$ cat src/rtl/scan_test_controller_if.sv
// Bundle of tester-side scan signals: test request/vectors in, scan drive and result out.
// master = the controller, slave = the environment that drives START/vectors and returns SO.
interface scan_test_controller_if #(
  parameter int CHAIN_LEN = 4,
  parameter int ERR_W     = 8
);
  logic                 START;
  logic [CHAIN_LEN-1:0] PATTERN;
  logic [CHAIN_LEN-1:0] EXPECTED;
  logic [CHAIN_LEN-1:0] MASK;
  logic                 SO;
  logic                 SI;
  logic                 SE;
  logic                 BUSY;
  logic                 DONE;
  logic [CHAIN_LEN-1:0] RESPONSE;
  logic                 PASS;
  logic [ERR_W-1:0]     ERR_COUNT;

  modport master (
    input  START, PATTERN, EXPECTED, MASK, SO,
    output SI, SE, BUSY, DONE, RESPONSE, PASS, ERR_COUNT
  );

  modport slave (
    output START, PATTERN, EXPECTED, MASK, SO,
    input  SI, SE, BUSY, DONE, RESPONSE, PASS, ERR_COUNT
  );
endinterface

$ cat src/rtl/scan_test_controller.sv
// Scan test initiator: shift pattern in (MSB first), capture once, shift response out,
// compare against EXPECTED under MASK and count failing tests (saturating).
module scan_test_controller #(
  parameter int CHAIN_LEN = 4,
  parameter int ERR_W     = 8
) (
  input  logic                    CLK,
  input  logic                    RST,
  scan_test_controller_if.master  bus,
  output logic [2:0]              dbg_state_o
);
  localparam int CW = (CHAIN_LEN > 1) ? $clog2(CHAIN_LEN) : 1;
  localparam logic [CW-1:0] LAST = CW'(CHAIN_LEN - 1);

  typedef enum logic [2:0] {
    S_IDLE      = 3'd0,
    S_SHIFT_IN  = 3'd1,
    S_CAPTURE   = 3'd2,
    S_SHIFT_OUT = 3'd3,
    S_DONE      = 3'd4
  } state_e;

  state_e               state_q;
  logic [CW-1:0]        cnt_q;
  logic [CHAIN_LEN-1:0] pat_q, exp_q, mask_q, resp_q;
  logic                 si_q, se_q, busy_q, done_q, pass_q;
  logic [ERR_W-1:0]     err_q;

  logic [CHAIN_LEN-1:0] resp_d;
  logic                 pass_d;

  // Response as it will stand after this edge; lets PASS be valid in the DONE cycle itself.
  always_comb begin
    resp_d = resp_q;
    if (state_q == S_SHIFT_OUT) resp_d[LAST - cnt_q] = bus.SO;
    pass_d = (((resp_d ^ exp_q) & ~mask_q) == '0);
  end

  // Handshake: START is taken only while idle (BUSY low, not DONE); anything else is dropped.
  always_ff @(posedge CLK) begin
    if (RST) begin
      state_q <= S_IDLE;
      cnt_q   <= '0;
      pat_q   <= '0;
      exp_q   <= '0;
      mask_q  <= '0;
      resp_q  <= '0;
      si_q    <= 1'b0;
      se_q    <= 1'b0;
      busy_q  <= 1'b0;
      done_q  <= 1'b0;
      pass_q  <= 1'b0;
      err_q   <= '0;
    end else begin
      case (state_q)
        S_IDLE: begin
          si_q   <= 1'b0;
          se_q   <= 1'b0;
          busy_q <= 1'b0;
          done_q <= 1'b0;
          cnt_q  <= '0;
          if (bus.START) begin
            // pat_q holds the bits still to send, next one always in the MSB.
            si_q    <= bus.PATTERN[CHAIN_LEN-1];
            pat_q   <= bus.PATTERN << 1;
            exp_q   <= bus.EXPECTED;
            mask_q  <= bus.MASK;
            se_q    <= 1'b1;
            busy_q  <= 1'b1;
            state_q <= S_SHIFT_IN;
          end
        end
        S_SHIFT_IN: begin
          if (cnt_q == LAST) begin
            cnt_q   <= '0;
            si_q    <= 1'b0;
            se_q    <= 1'b0;
            state_q <= S_CAPTURE;
          end else begin
            cnt_q <= cnt_q + 1'b1;
            si_q  <= pat_q[CHAIN_LEN-1];
            pat_q <= pat_q << 1;
          end
        end
        S_CAPTURE: begin
          cnt_q   <= '0;
          si_q    <= 1'b0;
          se_q    <= 1'b1;
          state_q <= S_SHIFT_OUT;
        end
        S_SHIFT_OUT: begin
          resp_q <= resp_d;
          if (cnt_q == LAST) begin
            cnt_q   <= '0;
            se_q    <= 1'b0;
            busy_q  <= 1'b0;
            done_q  <= 1'b1;
            pass_q  <= pass_d;
            state_q <= S_DONE;
          end else begin
            cnt_q <= cnt_q + 1'b1;
          end
        end
        S_DONE: begin
          done_q  <= 1'b0;
          cnt_q   <= '0;
          state_q <= S_IDLE;
          if (!pass_q && (err_q != '1)) err_q <= err_q + 1'b1;
        end
        default: begin
          state_q <= S_IDLE;
          cnt_q   <= '0;
        end
      endcase
    end
  end

  assign bus.SI        = si_q;
  assign bus.SE        = se_q;
  assign bus.BUSY      = busy_q;
  assign bus.DONE      = done_q;
  assign bus.RESPONSE  = resp_q;
  assign bus.PASS      = pass_q;
  assign bus.ERR_COUNT = err_q;
  assign dbg_state_o   = state_q;
endmodule

$ cat src/flat_wrapper.sv
// flat-port wrapper written by rule: the top's interface ports become plain ports
module scan_test_controller_flat 
#(
  parameter int CHAIN_LEN = 4,
  parameter int ERR_W     = 8
)
  (CLK, RST, dbg_state_o, bus_START, bus_PATTERN, bus_EXPECTED, bus_MASK, bus_SO, bus_SI, bus_SE, bus_BUSY, bus_DONE, bus_RESPONSE, bus_PASS, bus_ERR_COUNT);
  scan_test_controller_if #(.CHAIN_LEN(CHAIN_LEN), .ERR_W(ERR_W)) bus_i ();
  input  logic CLK;
  input  logic RST;
  output logic [2:0] dbg_state_o;
  input wire logic [$bits(bus_i.START)-1:0] bus_START;
  input wire logic [$bits(bus_i.PATTERN)-1:0] bus_PATTERN;
  input wire logic [$bits(bus_i.EXPECTED)-1:0] bus_EXPECTED;
  input wire logic [$bits(bus_i.MASK)-1:0] bus_MASK;
  input wire logic [$bits(bus_i.SO)-1:0] bus_SO;
  output wire logic [$bits(bus_i.SI)-1:0] bus_SI;
  output wire logic [$bits(bus_i.SE)-1:0] bus_SE;
  output wire logic [$bits(bus_i.BUSY)-1:0] bus_BUSY;
  output wire logic [$bits(bus_i.DONE)-1:0] bus_DONE;
  output wire logic [$bits(bus_i.RESPONSE)-1:0] bus_RESPONSE;
  output wire logic [$bits(bus_i.PASS)-1:0] bus_PASS;
  output wire logic [$bits(bus_i.ERR_COUNT)-1:0] bus_ERR_COUNT;
  assign bus_i.START = bus_START;
  assign bus_i.PATTERN = bus_PATTERN;
  assign bus_i.EXPECTED = bus_EXPECTED;
  assign bus_i.MASK = bus_MASK;
  assign bus_i.SO = bus_SO;
  assign bus_SI = bus_i.SI;
  assign bus_SE = bus_i.SE;
  assign bus_BUSY = bus_i.BUSY;
  assign bus_DONE = bus_i.DONE;
  assign bus_RESPONSE = bus_i.RESPONSE;
  assign bus_PASS = bus_i.PASS;
  assign bus_ERR_COUNT = bus_i.ERR_COUNT;
  scan_test_controller #(.CHAIN_LEN(CHAIN_LEN), .ERR_W(ERR_W)) u_core (.CLK(CLK), .RST(RST), .bus(bus_i), .dbg_state_o(dbg_state_o));
endmodule
$ cat config.mk
export PLATFORM = asap7
export DESIGN_NAME = scan_test_controller_flat
export DESIGN_NICKNAME = d
export VERILOG_FILES = /design/src/rtl/scan_test_controller_if.sv /design/src/rtl/scan_test_controller.sv /design/src/flat_wrapper.sv
export SDC_FILE = /design/constraint.sdc
export NUM_CORES = 1
export LEC_CHECK = 0
export BUFFER_PORTS_ARGS = -buffer_cell BUFx4_ASAP7_75t_R
export CAP_MARGIN = 15
export CORE_ASPECT_RATIO = 1.2
export CORE_MARGIN = 1
export CORE_UTILIZATION = 45
export CORNER = WC
export CTS_CLUSTER_SIZE = 24
export DETAILED_ROUTE_END_ITERATION = 10
export GPL_ROUTABILITY_DRIVEN = 1
export PLACE_DENSITY = 0.67
export SLEW_MARGIN = 15
export SYNTH_ARGS = -nofsm -noshare
export SYNTH_HDL_FRONTEND = slang
export SYNTH_SLANG_ARGS = --single-unit
$ cat constraint.sdc
# times in ps, capacitances in fF
create_clock -name CLK -period 1120 [get_ports CLK]
set_input_delay 112 -clock CLK [delete_from_list [all_inputs] [get_ports CLK]]
set_output_delay 112 -clock CLK [all_outputs]
set_load 1 [all_outputs]
Yosys cells after proc, flatten, opt, wreduce, memory -nomap -nowiden
Cells that the tools add are included.
Widths: inputs -> output; s select.
- register bits: 34
- logic and storage cells: 73
- add/sub/neg operators: 3
- $lt $le $gt $ge: 2
- equal/unequal tests: 11
- muxes and demuxes: 20
- bitwise gates (word level): 4
- reduce and logical (&&, ||, !) cells: 21
- operators with widths (operator ; number):
    $mux 4 ; 3
    $pmux 3 s4 ; 1
    $reduce_and 2->1 ; 6
    $mux 3 ; 3
    $add 8x1->8 const B ; 1
    $ne 8x8->1 const B ; 1
    $pmux 4 s2 ; 1
    $eq 3x2->1 const B ; 2
    $mux 1 ; 6
    $ne 2x2->1 const B ; 3
    $pmux 1 s3 ; 2
    $reduce_and 3->1 ; 2
    $reduce_bool 2->1 ; 3
    $reduce_bool 3->1 ; 2
    $and 4x4->4 ; 1
    $bwmux 4 ; 1
    $logic_not 4->1 ; 1
    $ne 2x1->1 const B ; 2
    $not 4->4 ; 1
    $pmux 1 s2 ; 2
    $reduce_or 2->1 ; 2
    $xor 4x4->4 ; 1
    $eq 3x1->1 const B ; 1
    $eq 3x3->1 const B ; 1
    11 further kinds ; 12

Longest topological paths before layout
Gate-level depths: netlist of the first run.
- word-level depth: 10
- depth in mapped cells: 7
- depth with buffers taken out: 6

Least setup slack after synthesis of the first run
OpenSTA, ideal clock, no wires.
- path kind: register to register
- start point: reg u_core.state_q[0], in the netlist u_core.dbg_state_o[0]
- end point: reg u_core.pass_q, in the netlist u_core.bus.PASS
- setup time: 30.0 ps
- arrival: 389.0 ps
- path slack: 701.0 ps
- stages on the path, launching flop included: 8
- path buffers: 1
- clock period less this slack: 419.0 ps
- cell sequence: DFFHQNx1 > BUFx6f > OR2x6 > OR4x1 > OA21x2 > OR4x1 > AO221x1 > AOI21x1
- word-level cells in the longest chain between the ends: 5
- ends and longest elaborated chain (element ; RTL line ; text):
    from (decl) ; scan_test_controller.sv:23 ; state_e state_q;
    from (signal assigned) ; scan_test_controller.sv:42 ; state_q <= S_IDLE;
    from (signal assigned) ; scan_test_controller.sv:70 ; state_q <= S_SHIFT_IN;
    from (signal assigned) ; scan_test_controller.sv:78 ; state_q <= S_CAPTURE;
    $eq 3x2->1 * ; scan_test_controller.sv:35, scan_test_controller.sv:55 ;
    $mux 4 ; scan_test_controller.sv:35 ; if (state_q == S_SHIFT_OUT) resp_d[LAST - cnt_q] = bus.SO;
    $xor 4x4->4 ; scan_test_controller.sv:36 ; pass_d = (((resp_d ^ exp_q) & ~mask_q) == '0);
    $and 4x4->4 ; scan_test_controller.sv:36 ;
    $logic_not 4->1 ; scan_test_controller.sv:36 ;
    to (signal assigned) ; scan_test_controller.sv:98 ; pass_q <= pass_d;
    to (decl) ; scan_test_controller.sv:26 ; logic si_q, se_q, busy_q, done_q, pass_q;
Mark *: on every way between the ends. The rest lies on a longest branch, timed or not.
A chain may end at the register's enable or synchronous reset.

Worst setup path in the final report of the first run
Same ends and word-level chain as after synthesis.

==> impl_metrics.env, run 1 <==
export IMPL_outcome="finished, final reports clean"
export IMPL_clk_path_buf_depth=2
export IMPL_slowest_stage="DFFHQNx1"
export IMPL_first_pass_iters=2
export IMPL_synth_cells=200
export IMPL_arrival_ps=521
export IMPL_cts_made_buffers=5
export IMPL_final_cell_area_um2=28.9
export IMPL_postCtsHoldBufs=0
export IMPL_setup_viol=0
export IMPL_grt_max_degree=25
export IMPL_final_cells=280
export IMPL_avgSynthCellArea_um2=0.123
export IMPL_vdd_drop_max_v=0.000454
export IMPL_whs_path_depth=2
export IMPL_yosysWarnings=1
export IMPL_yosys_cell_types_count=27
export IMPL_critPathLaunchType="register"
export IMPL_io_buffers=35
export IMPL_utilization=0.551
export IMPL_timing_rr_start="u_core.dbg_state_o[0]"
export IMPL_numClockSinks=33
export IMPL_rr_endpoint="u_core.bus.PASS"
export IMPL_cts_tree="done"
export IMPL_die_area_um2=88.6
export IMPL_place_ws_ps=661
export IMPL_htreeDepth=2
export IMPL_fin_ws_ps=656
export IMPL_cts_root_buf="BUFx2"
export IMPL_syn_area_um2=24.7
export IMPL_p_leak_nw=400
export IMPL_placed_cell_area_um2=28.3
export IMPL_power_total_uw=62.0
export IMPL_ys_top_cells_by_area="DFFHQNx1, OA211x2, BUFx2"
export IMPL_grt_pass1_wl_um=761
export IMPL_ys_seq_area_frac=0.390
export IMPL_r2r_slack_ps=656
export IMPL_diodes=0
export IMPL_worst_pin_slew_ps=228
export IMPL_holdPathEnd="u_core.bus.DONE"
export IMPL_finClkSkew_ps=8.64
export IMPL_max_stage_delay_ps=131
export IMPL_synth_top_cell_area_share=0.390
export IMPL_drt_iter0_drc=30
export IMPL_globalplace_congestion=0.534
export IMPL_synth_top_area_cell="DFFHQNx1"
export IMPL_cts_resized=0
export IMPL_cts_setup_buffers=0
export IMPL_wl_um=454
export IMPL_fin_nets=237
export IMPL_period_share=0.414
export IMPL_fin_tns_setup_ps=0
export IMPL_synth_common_cells="DFFHQNx1, INVx1, BUFx2"
export IMPL_path_class="register to register"
export IMPL_core_um2=52.4
export IMPL_reg2reg_depth=6
export IMPL_seq_area_um2=9.62
export IMPL_powerDensity_nw_per_um2=2140
export IMPL_avgViaCountPerCell=6.19
export IMPL_route_vias_total=1732
export IMPL_final_fill_count=282
export IMPL_relSlewSlack=0.288
export IMPL_rows=29
export IMPL_path_cells="OR2x6 -> OR4x1 -> OA21x2 -> OR4x1 -> AO221x1 -> AOI21x1"
export IMPL_cp_max_fo=10
export IMPL_cap_violations=0
export IMPL_cp_common_cell="OR4x1"
export IMPL_pin_count=36
export IMPL_cp_end_kind="register"
export IMPL_synthArstFlopShare=0
export IMPL_grt_pass1_vias=1751
export IMPL_hold_path_class="primary input to register"
export IMPL_path_clk_slew_ps=52
export IMPL_critPathRequiredTime_ps=1177
export IMPL_wl_per_cell_um=1.62
export IMPL_dp_hpwl_um=352
export IMPL_die_height_um=10.1
export IMPL_synth_nets=216
export IMPL_finalCriticalPeriod_ps=464
export IMPL_fmax_mhz=2160
export IMPL_hold_violations=0
export IMPL_rsz0062_at_grt="false"
export IMPL_overflow=0
export IMPL_final_antenna_net_count=0
export IMPL_start_util=0.471
export IMPL_track_usage=0.0676
export IMPL_drc=0
export IMPL_die_x_um=8.76
export IMPL_synth_seq_cells=33
export IMPL_dp_cells=272
export IMPL_finalMaxSlewViolations=0
export IMPL_min_from="RST"
export IMPL_area_growth_pct=17.1
export IMPL_synthFlopType="DFFHQNx1"
export IMPL_synthMostInstantiatedCell="DFFHQNx1"
export IMPL_drive_gt1_frac=0.396
export IMPL_clkLatencyLatePin_ps=77
export IMPL_hold_slack_ps=65.0
export IMPL_multi_input_area_um2=12.1
==> cell families (layout without fill, tap and decap cells) <==
family,Yosys count,count (layout),share of synthesized area
xor+xnor,6,6,0.0396
buf+inv,51,73,0.122
flops,33,33,0.390
simple gates,62,62,0.235
compound gates,48,48,0.214
==> area by class of cell <==
class                           count  share of cell area
Clock buffer                        7              0.0192
Clock inverter                      1             0.00252
Multi-Input combinational cell    116               0.418
Tap cell                           58              0.0585
Sequential cell                    33               0.333
Inverter                           30              0.0459
Timing Repair Buffer               35               0.124
==> metal layers <==
| layer | routed length [um] | vias to the layer above | GRT usage |
|---|---|---|---|
| M1 | - | 704 | - |
| M2 | 171 | 926 | 0.136 |
| M3 | 229 | 77 | 0.139 |
| M4 | 31 | 25 | 0.0288 |
| M5 | 22 | 0 | 0.0266 |
| M6 | 0 | 0 | 0 |
| M7 | 0 | - | 0 |
==> where the power goes <==
| group | internal (mW) | leakage, nW | switching (mW) |
|---|---|---|---|
| Combinational | 0.00770 | 304 | 0.00616 |
| Clock | 0.00580 | 8.60 | 0.00931 |
| Sequential | 0.0305 | 87.3 | 0.00216 |
==> cell usage in the layout, fill, tap and decap left out, types with 5 or more instances in the layout <==
cell type	n
INVx1	29
AND3x1	15
AO21x1	10
AND4x1	5
OR4x1	5
BUFx4	35
OR3x1	8
OA21x2	11
BUFx2	6
OA211x2	15
DFFHQNx1	33
AND2x2	7
AOI21x1	8
NAND2x1	12
==> sequential cells by signal, summed over array words and instances, names as in the netlist <==
signal and cells:
u_core.bus.ERR_COUNT 8, u_core.bus.RESPONSE 4, u_core.exp_q 4, u_core.mask_q 4, u_core.dbg_state_o 3, u_core.pat_q 3
u_core.cnt_q 2, u_core.bus.BUSY 1, u_core.bus.DONE 1, u_core.bus.PASS 1, u_core.bus.SE 1, u_core.bus.SI 1
==> critical path: cells and delay by family, from the launching register on <==
family | cells | cell delay (ps)
AND/OR/NAND/NOR | 3 | 205
AO/OA/AOI/OAI | 3 | 108
flip-flops | 1 | 131
==> worst max-delay path by stage <==
| stage | slack [ps] | startpoint | cells after the start | end |
|---|---|---|---|---|
| 2_1_floorplan | 701 | u_core.dbg_state_o[0] | 7 | u_core.bus.PASS |
| 3_3_place_gp | 670 | u_core.dbg_state_o[0] | 6 | u_core.bus.PASS |
| 3_5_place_dp | 661 | u_core.dbg_state_o[0] | 6 | u_core.bus.PASS |
| 4_1_cts | 657 | u_core.dbg_state_o[2] | 6 | u_core.pat_q[3] |
| 5_1_grt | 635 | u_core.dbg_state_o[2] | 6 | u_core.pat_q[2] |
| 6_report | 656 | u_core.dbg_state_o[0] | 6 | u_core.bus.PASS |
Note: power is estimated with default switching activity, not from simulation.
==> run 2: changes to the inputs <==
--- a/config.mk
+++ b/config.mk
@@ -14,7 +14,7 @@
 export CTS_CLUSTER_SIZE = 24
 export DETAILED_ROUTE_END_ITERATION = 10
 export GPL_ROUTABILITY_DRIVEN = 1
-export PLACE_DENSITY = 0.67
+export PLACE_DENSITY = 0.7
 export SLEW_MARGIN = 15
 export SYNTH_ARGS = -nofsm -noshare
 export SYNTH_HDL_FRONTEND = slang
==> constraint.sdc (replaced) <==
# times in ps, capacitances in fF
create_clock -name CLK -period 421 [get_ports CLK]
set_input_delay 42.1 -clock CLK [delete_from_list [all_inputs] [get_ports CLK]]
set_output_delay 42.1 -clock CLK [all_outputs]
set_load 1 [all_outputs]
==> impl_metrics.env, run 2 (synthesis gave the netlist of run 1 again) <==
export IMPL_worst_pin_slew_ps=115
export IMPL_dp_hpwl_um=337
export IMPL_final_antenna_net_count=0
export IMPL_cp_max_fo=4
export IMPL_path_class="register to register"
export IMPL_final_cells=291
export IMPL_switchingPower_uw=47.1
export IMPL_die_height_um=10.1
export IMPL_globalplace_congestion=0.516
export IMPL_drive_gt1_frac=0.425
export IMPL_die_x_um=8.76
export IMPL_outcome="finished, final reports clean"
export IMPL_layout_commonest_cell="BUFx4"
export IMPL_arrival_ps=449
export IMPL_critPathRequiredTime_ps=479
export IMPL_fmax_mhz=2550
export IMPL_grt_pass1_vias=1706
export IMPL_cts_setup_buffers=0
export IMPL_cp_end_kind="register"
export IMPL_wl_m4_um=32
export IMPL_first_pass_iters=3
export IMPL_cts_tree="done"
export IMPL_core_um2=52.4
export IMPL_cts_made_buffers=5
export IMPL_wl_um=438
export IMPL_p_leak_nw=425
export IMPL_cts_resized=0
export IMPL_pwr_share_comb=0.219
export IMPL_dp_cells=283
export IMPL_cts_root_buf="BUFx2"
export IMPL_largest_reg_flops=8
export IMPL_power_frac_seq=0.470
export IMPL_die_area_um2=88.6
export IMPL_clk_path_buf_depth=2
export IMPL_route_vias_total=1742
export IMPL_fin_tns_setup_ps=0
export IMPL_finClkSkew_ps=9.54
export IMPL_relSlewSlack=0.640
export IMPL_powerDensity_nw_per_um2=6040
export IMPL_io_buffers=35
export IMPL_final_fill_count=290
export IMPL_hold_path_class="primary input to register"
export IMPL_start_util=0.471
export IMPL_switching_share=0.259
export IMPL_track_usage=0.0647
export IMPL_wl_per_cell_um=1.51
export IMPL_pin_count=36
export IMPL_vdd_drop_max_v=0.00154
export IMPL_period_share=0.930
export IMPL_wl_m3_um=213
export IMPL_wl_m2_um=167
export IMPL_cellInternalPower_uw=134
export IMPL_avgViaCountPerCell=5.99
export IMPL_cap_violations=0
export IMPL_area_growth_pct=22.0
export IMPL_drt_iter0_drc=9
export IMPL_utilization=0.575
export IMPL_setup_viol=0
export IMPL_grt_pass1_wl_um=723
export IMPL_path_clk_slew_ps=52
export IMPL_clkLatencyLatePin_ps=78
export IMPL_rsz0062_at_grt="false"
export IMPL_final_cell_mix="BUFx4, DFFHQNx1, INVx1, AND3x1, OA211x2"
export IMPL_rows=29
export IMPL_clkPwrFrac=0.311
export IMPL_hold_slack_ps=16.6
export IMPL_postCtsHoldBufs=1
export IMPL_fin_nets=249
export IMPL_hold_violations=0
export IMPL_finalMaxSlewViolations=0
export IMPL_numClockSinks=33
export IMPL_diodes=0
export IMPL_critPathLaunchType="register"
export IMPL_drc=0
export IMPL_htreeDepth=2
export IMPL_finalCriticalPeriod_ps=391
export IMPL_overflow=0
export IMPL_grt_max_degree=17
[run 2: changes by cell type in the layout (fill, tap and decap cells not counted), sizes merged]
| cell | delta |
|---|---|
| BUF | +12 |
| INV | -1 |
[run 2: path summary, 6_finish.rpt]
check | startpoint | end | slack, ps | cells after the start
worst max-delay path | u_core.dbg_state_o[0] | u_core.bus.PASS | 30 | 6
worst max register to register | u_core.dbg_state_o[0] | u_core.bus.PASS | 30 | 6
worst min register to register | u_core.pat_q[2] | u_core.pat_q[2] | 85 | 1
worst min-delay path | bus_EXPECTED[2] | u_core.exp_q[2] | 17 | 2
[run 2: power by group through the flow]
stage / registers (mW) / clock network, mW / logic (mW)
detailed placement: 0.0887 / 0 / 0.0399
floorplan: 0.0873 / 0 / 0.0348
global route: 0.0860 / 0.0593 / 0.0420
CTS: 0.0856 / 0.0566 / 0.0402
finish: 0.0855 / 0.0565 / 0.0399
global placement: 0.0887 / 0 / 0.0400
[run 2: critical path, stage by stage (launching register included)]
cell and delay, ps:
DFFHQNx1 102, OR2x6 51, OR4x1 63, OA21x2 30
OR4x1 57, AO221x1 50, AOI21x1 18
[run 2: routing by layer]
| metal | track usage | vias to the layer above | share of wire |
|---|---|---|---|
| M6 | 0 | 0 | 0 |
| M5 | 0.0276 | 0 | 0.057 |
| M1 | - | 727 | - |
| M7 | 0 | - | 0 |
| M2 | 0.125 | 914 | 0.38 |
| M3 | 0.133 | 73 | 0.49 |
| M4 | 0.0311 | 28 | 0.073 |
[run 2: layout make-up]
cell class / count / area [um^2] / area share
multi-input combinational: 116 / 12.1 / 0.401
timing repair buffer: 47 / 4.49 / 0.149
clock buffer: 7 / 0.919 / 0.0305
inverter: 30 / 1.33 / 0.0440
tap: 58 / 1.69 / 0.0561
sequential: 33 / 9.62 / 0.319
[run 2: through the flow]
stage	setup slack, ps	power, mW	instance area [um^2]
2_1_floorplan	2.01	0.122	24.7
3_3_place_gp	37.0	0.129	29.1
3_5_place_dp	32.2	0.129	29.1
4_1_cts	28.5	0.182	30.1
5_1_grt	13.8	0.187	30.1
6_report	29.6	0.182	30.1
==> run 3: changes to the inputs <==
--- a/config.mk
+++ b/config.mk
@@ -9,12 +9,13 @@
 export CAP_MARGIN = 15
 export CORE_ASPECT_RATIO = 1.2
 export CORE_MARGIN = 1
-export CORE_UTILIZATION = 45
+export CORE_UTILIZATION = 31
 export CORNER = WC
 export CTS_CLUSTER_SIZE = 24
 export DETAILED_ROUTE_END_ITERATION = 10
 export GPL_ROUTABILITY_DRIVEN = 1
-export PLACE_DENSITY = 0.7
+export MAX_ROUTING_LAYER = M5
+export PLACE_DENSITY = 0.52
 export SLEW_MARGIN = 15
 export SYNTH_ARGS = -nofsm -noshare
 export SYNTH_HDL_FRONTEND = slang
==> impl_metrics.env, run 3 (synthesis gave the netlist of run 1 again) <==
export IMPL_start_util=0.323
export IMPL_cp_max_fo=5
export IMPL_arrival_ps=464
export IMPL_grt_pass1_wl_um=770
export IMPL_fin_nets=249
export IMPL_rsz0062_at_grt="false"
export IMPL_critPathRequiredTime_ps=478
export IMPL_numClockSinks=33
export IMPL_fmax_mhz=2450
export IMPL_core_um2=76.5
export IMPL_critPathLaunchType="register"
export IMPL_io_buffers=35
export IMPL_outcome="finished, final reports clean"
export IMPL_cap_violations=0
export IMPL_drive_gt1_frac=0.427
export IMPL_fin_tns_setup_ps=0
export IMPL_layout_commonest_cell="BUFx4"
export IMPL_avgViaCountPerCell=5.76
export IMPL_path_clk_slew_ps=54
export IMPL_first_pass_iters=2
export IMPL_clkLatencyLatePin_ps=78
export IMPL_period_share=0.969
export IMPL_wl_m3_um=234
export IMPL_route_vias_total=1751
export IMPL_die_x_um=10.1
export IMPL_dp_hpwl_um=364
export IMPL_track_usage=0.0674
export IMPL_cp_end_kind="register"
export IMPL_setup_viol=0
export IMPL_die_area_um2=120
export IMPL_hold_slack_ps=16.5
export IMPL_hold_path_class="primary input to register"
export IMPL_pin_count=36
export IMPL_drc=0
export IMPL_overflow=0
export IMPL_path_class="register to register"
export IMPL_cts_made_buffers=5
export IMPL_relSlewSlack=0.637
export IMPL_power_total_uw=185
export IMPL_clk_path_buf_depth=2
export IMPL_rows=35
export IMPL_grt_pass1_vias=1712
export IMPL_wl_um=474
export IMPL_finalMaxSlewViolations=0
export IMPL_diodes=0
export IMPL_die_height_um=11.8
export IMPL_placed_cell_area_um2=29.5
export IMPL_wl_m4_um=23
export IMPL_globalplace_congestion=0.557
export IMPL_hold_violations=0
export IMPL_top_layer_used="M5"
export IMPL_cts_root_buf="BUFx2"
export IMPL_grt_max_degree=16
export IMPL_largest_reg_flops=8
export IMPL_htreeDepth=2
export IMPL_area_growth_pct=23.6
export IMPL_worst_pin_slew_ps=116
export IMPL_p_leak_nw=426
export IMPL_wl_per_cell_um=1.56
export IMPL_drt_iter0_drc=19
export IMPL_vdd_drop_max_v=0.00128
export IMPL_wl_m2_um=188
export IMPL_finalCriticalPeriod_ps=408
export IMPL_final_cell_area_um2=30.5
export IMPL_cts_tree="done"
export IMPL_final_cell_mix="BUFx4, DFFHQNx1, INVx1"
export IMPL_final_antenna_net_count=0
export IMPL_powerDensity_nw_per_um2=6060
export IMPL_finClkSkew_ps=7.39
export IMPL_cts_setup_buffers=0
## run 3: changes by cell type in the layout (fill, tap and decap cells not counted), sizes merged
cell,previous run,this run
INV,30,31
## run 3: critical path: stages, from the launching register on
cell	delay [ps]
DFFHQNx1	113
OR2x6	54
OR4x1	64
OA21x2	31
OR4x1	57
AO221x1	50
AOI21x1	19
## run 3: what timing repair did
item,4_1_cts,5_1_grt
hold buffers,1,0
resized for setup,0,0
endpoints found under the hold margin,8,0
## run 3: worst paths after layout
kind	cells past startpoint	end	slack (ps)	from
max	6	u_core.bus.PASS	13	u_core.dbg_state_o[1]
min	2	u_core.exp_q[3]	16	bus_EXPECTED[3]
max reg2reg	6	u_core.bus.PASS	13	u_core.dbg_state_o[1]
min reg2reg	1	u_core.pat_q[2]	85	u_core.pat_q[2]
## run 3: layer usage
layer,track usage,up-vias
M7,-,-
M6,-,0
M5,0.0224,0
M4,0.0192,30
M3,0.106,60
M2,0.104,933
M1,-,728
## run 3: power breakdown
part / internal, mW / total [mW] / switching (mW)
combinational: 0.0218 / 0.0400 / 0.0178
clock: 0.0323 / 0.0592 / 0.0269
sequential: 0.0810 / 0.0858 / 0.00470
total: 0.135 / 0.185 / 0.0494
## run 3: through the flow
step | utilization | cells | setup WS (ps)
floorplan | - | 200 | 2.01
global placement | 0.385 | 295 | 25.9
detailed placement | 0.385 | 295 | 22.4
CTS | 0.399 | 304 | 14.3
global route | 0.399 | 304 | 3.66
finish | 0.399 | 304 | 13.1
## run 3: cell type report
| class | count | area (um^2) |
|---|---|---|
| Clock inverter | 1 | 0.0729 |
| Tap cell | 70 | 2.04 |
| Timing Repair Buffer | 47 | 4.48 |
| Clock buffer | 7 | 0.919 |
| Fill cell | 402 | 46.0 |
| Inverter | 30 | 1.33 |
| Multi-Input combinational cell | 116 | 12.1 |
| Sequential cell | 33 | 9.62 |
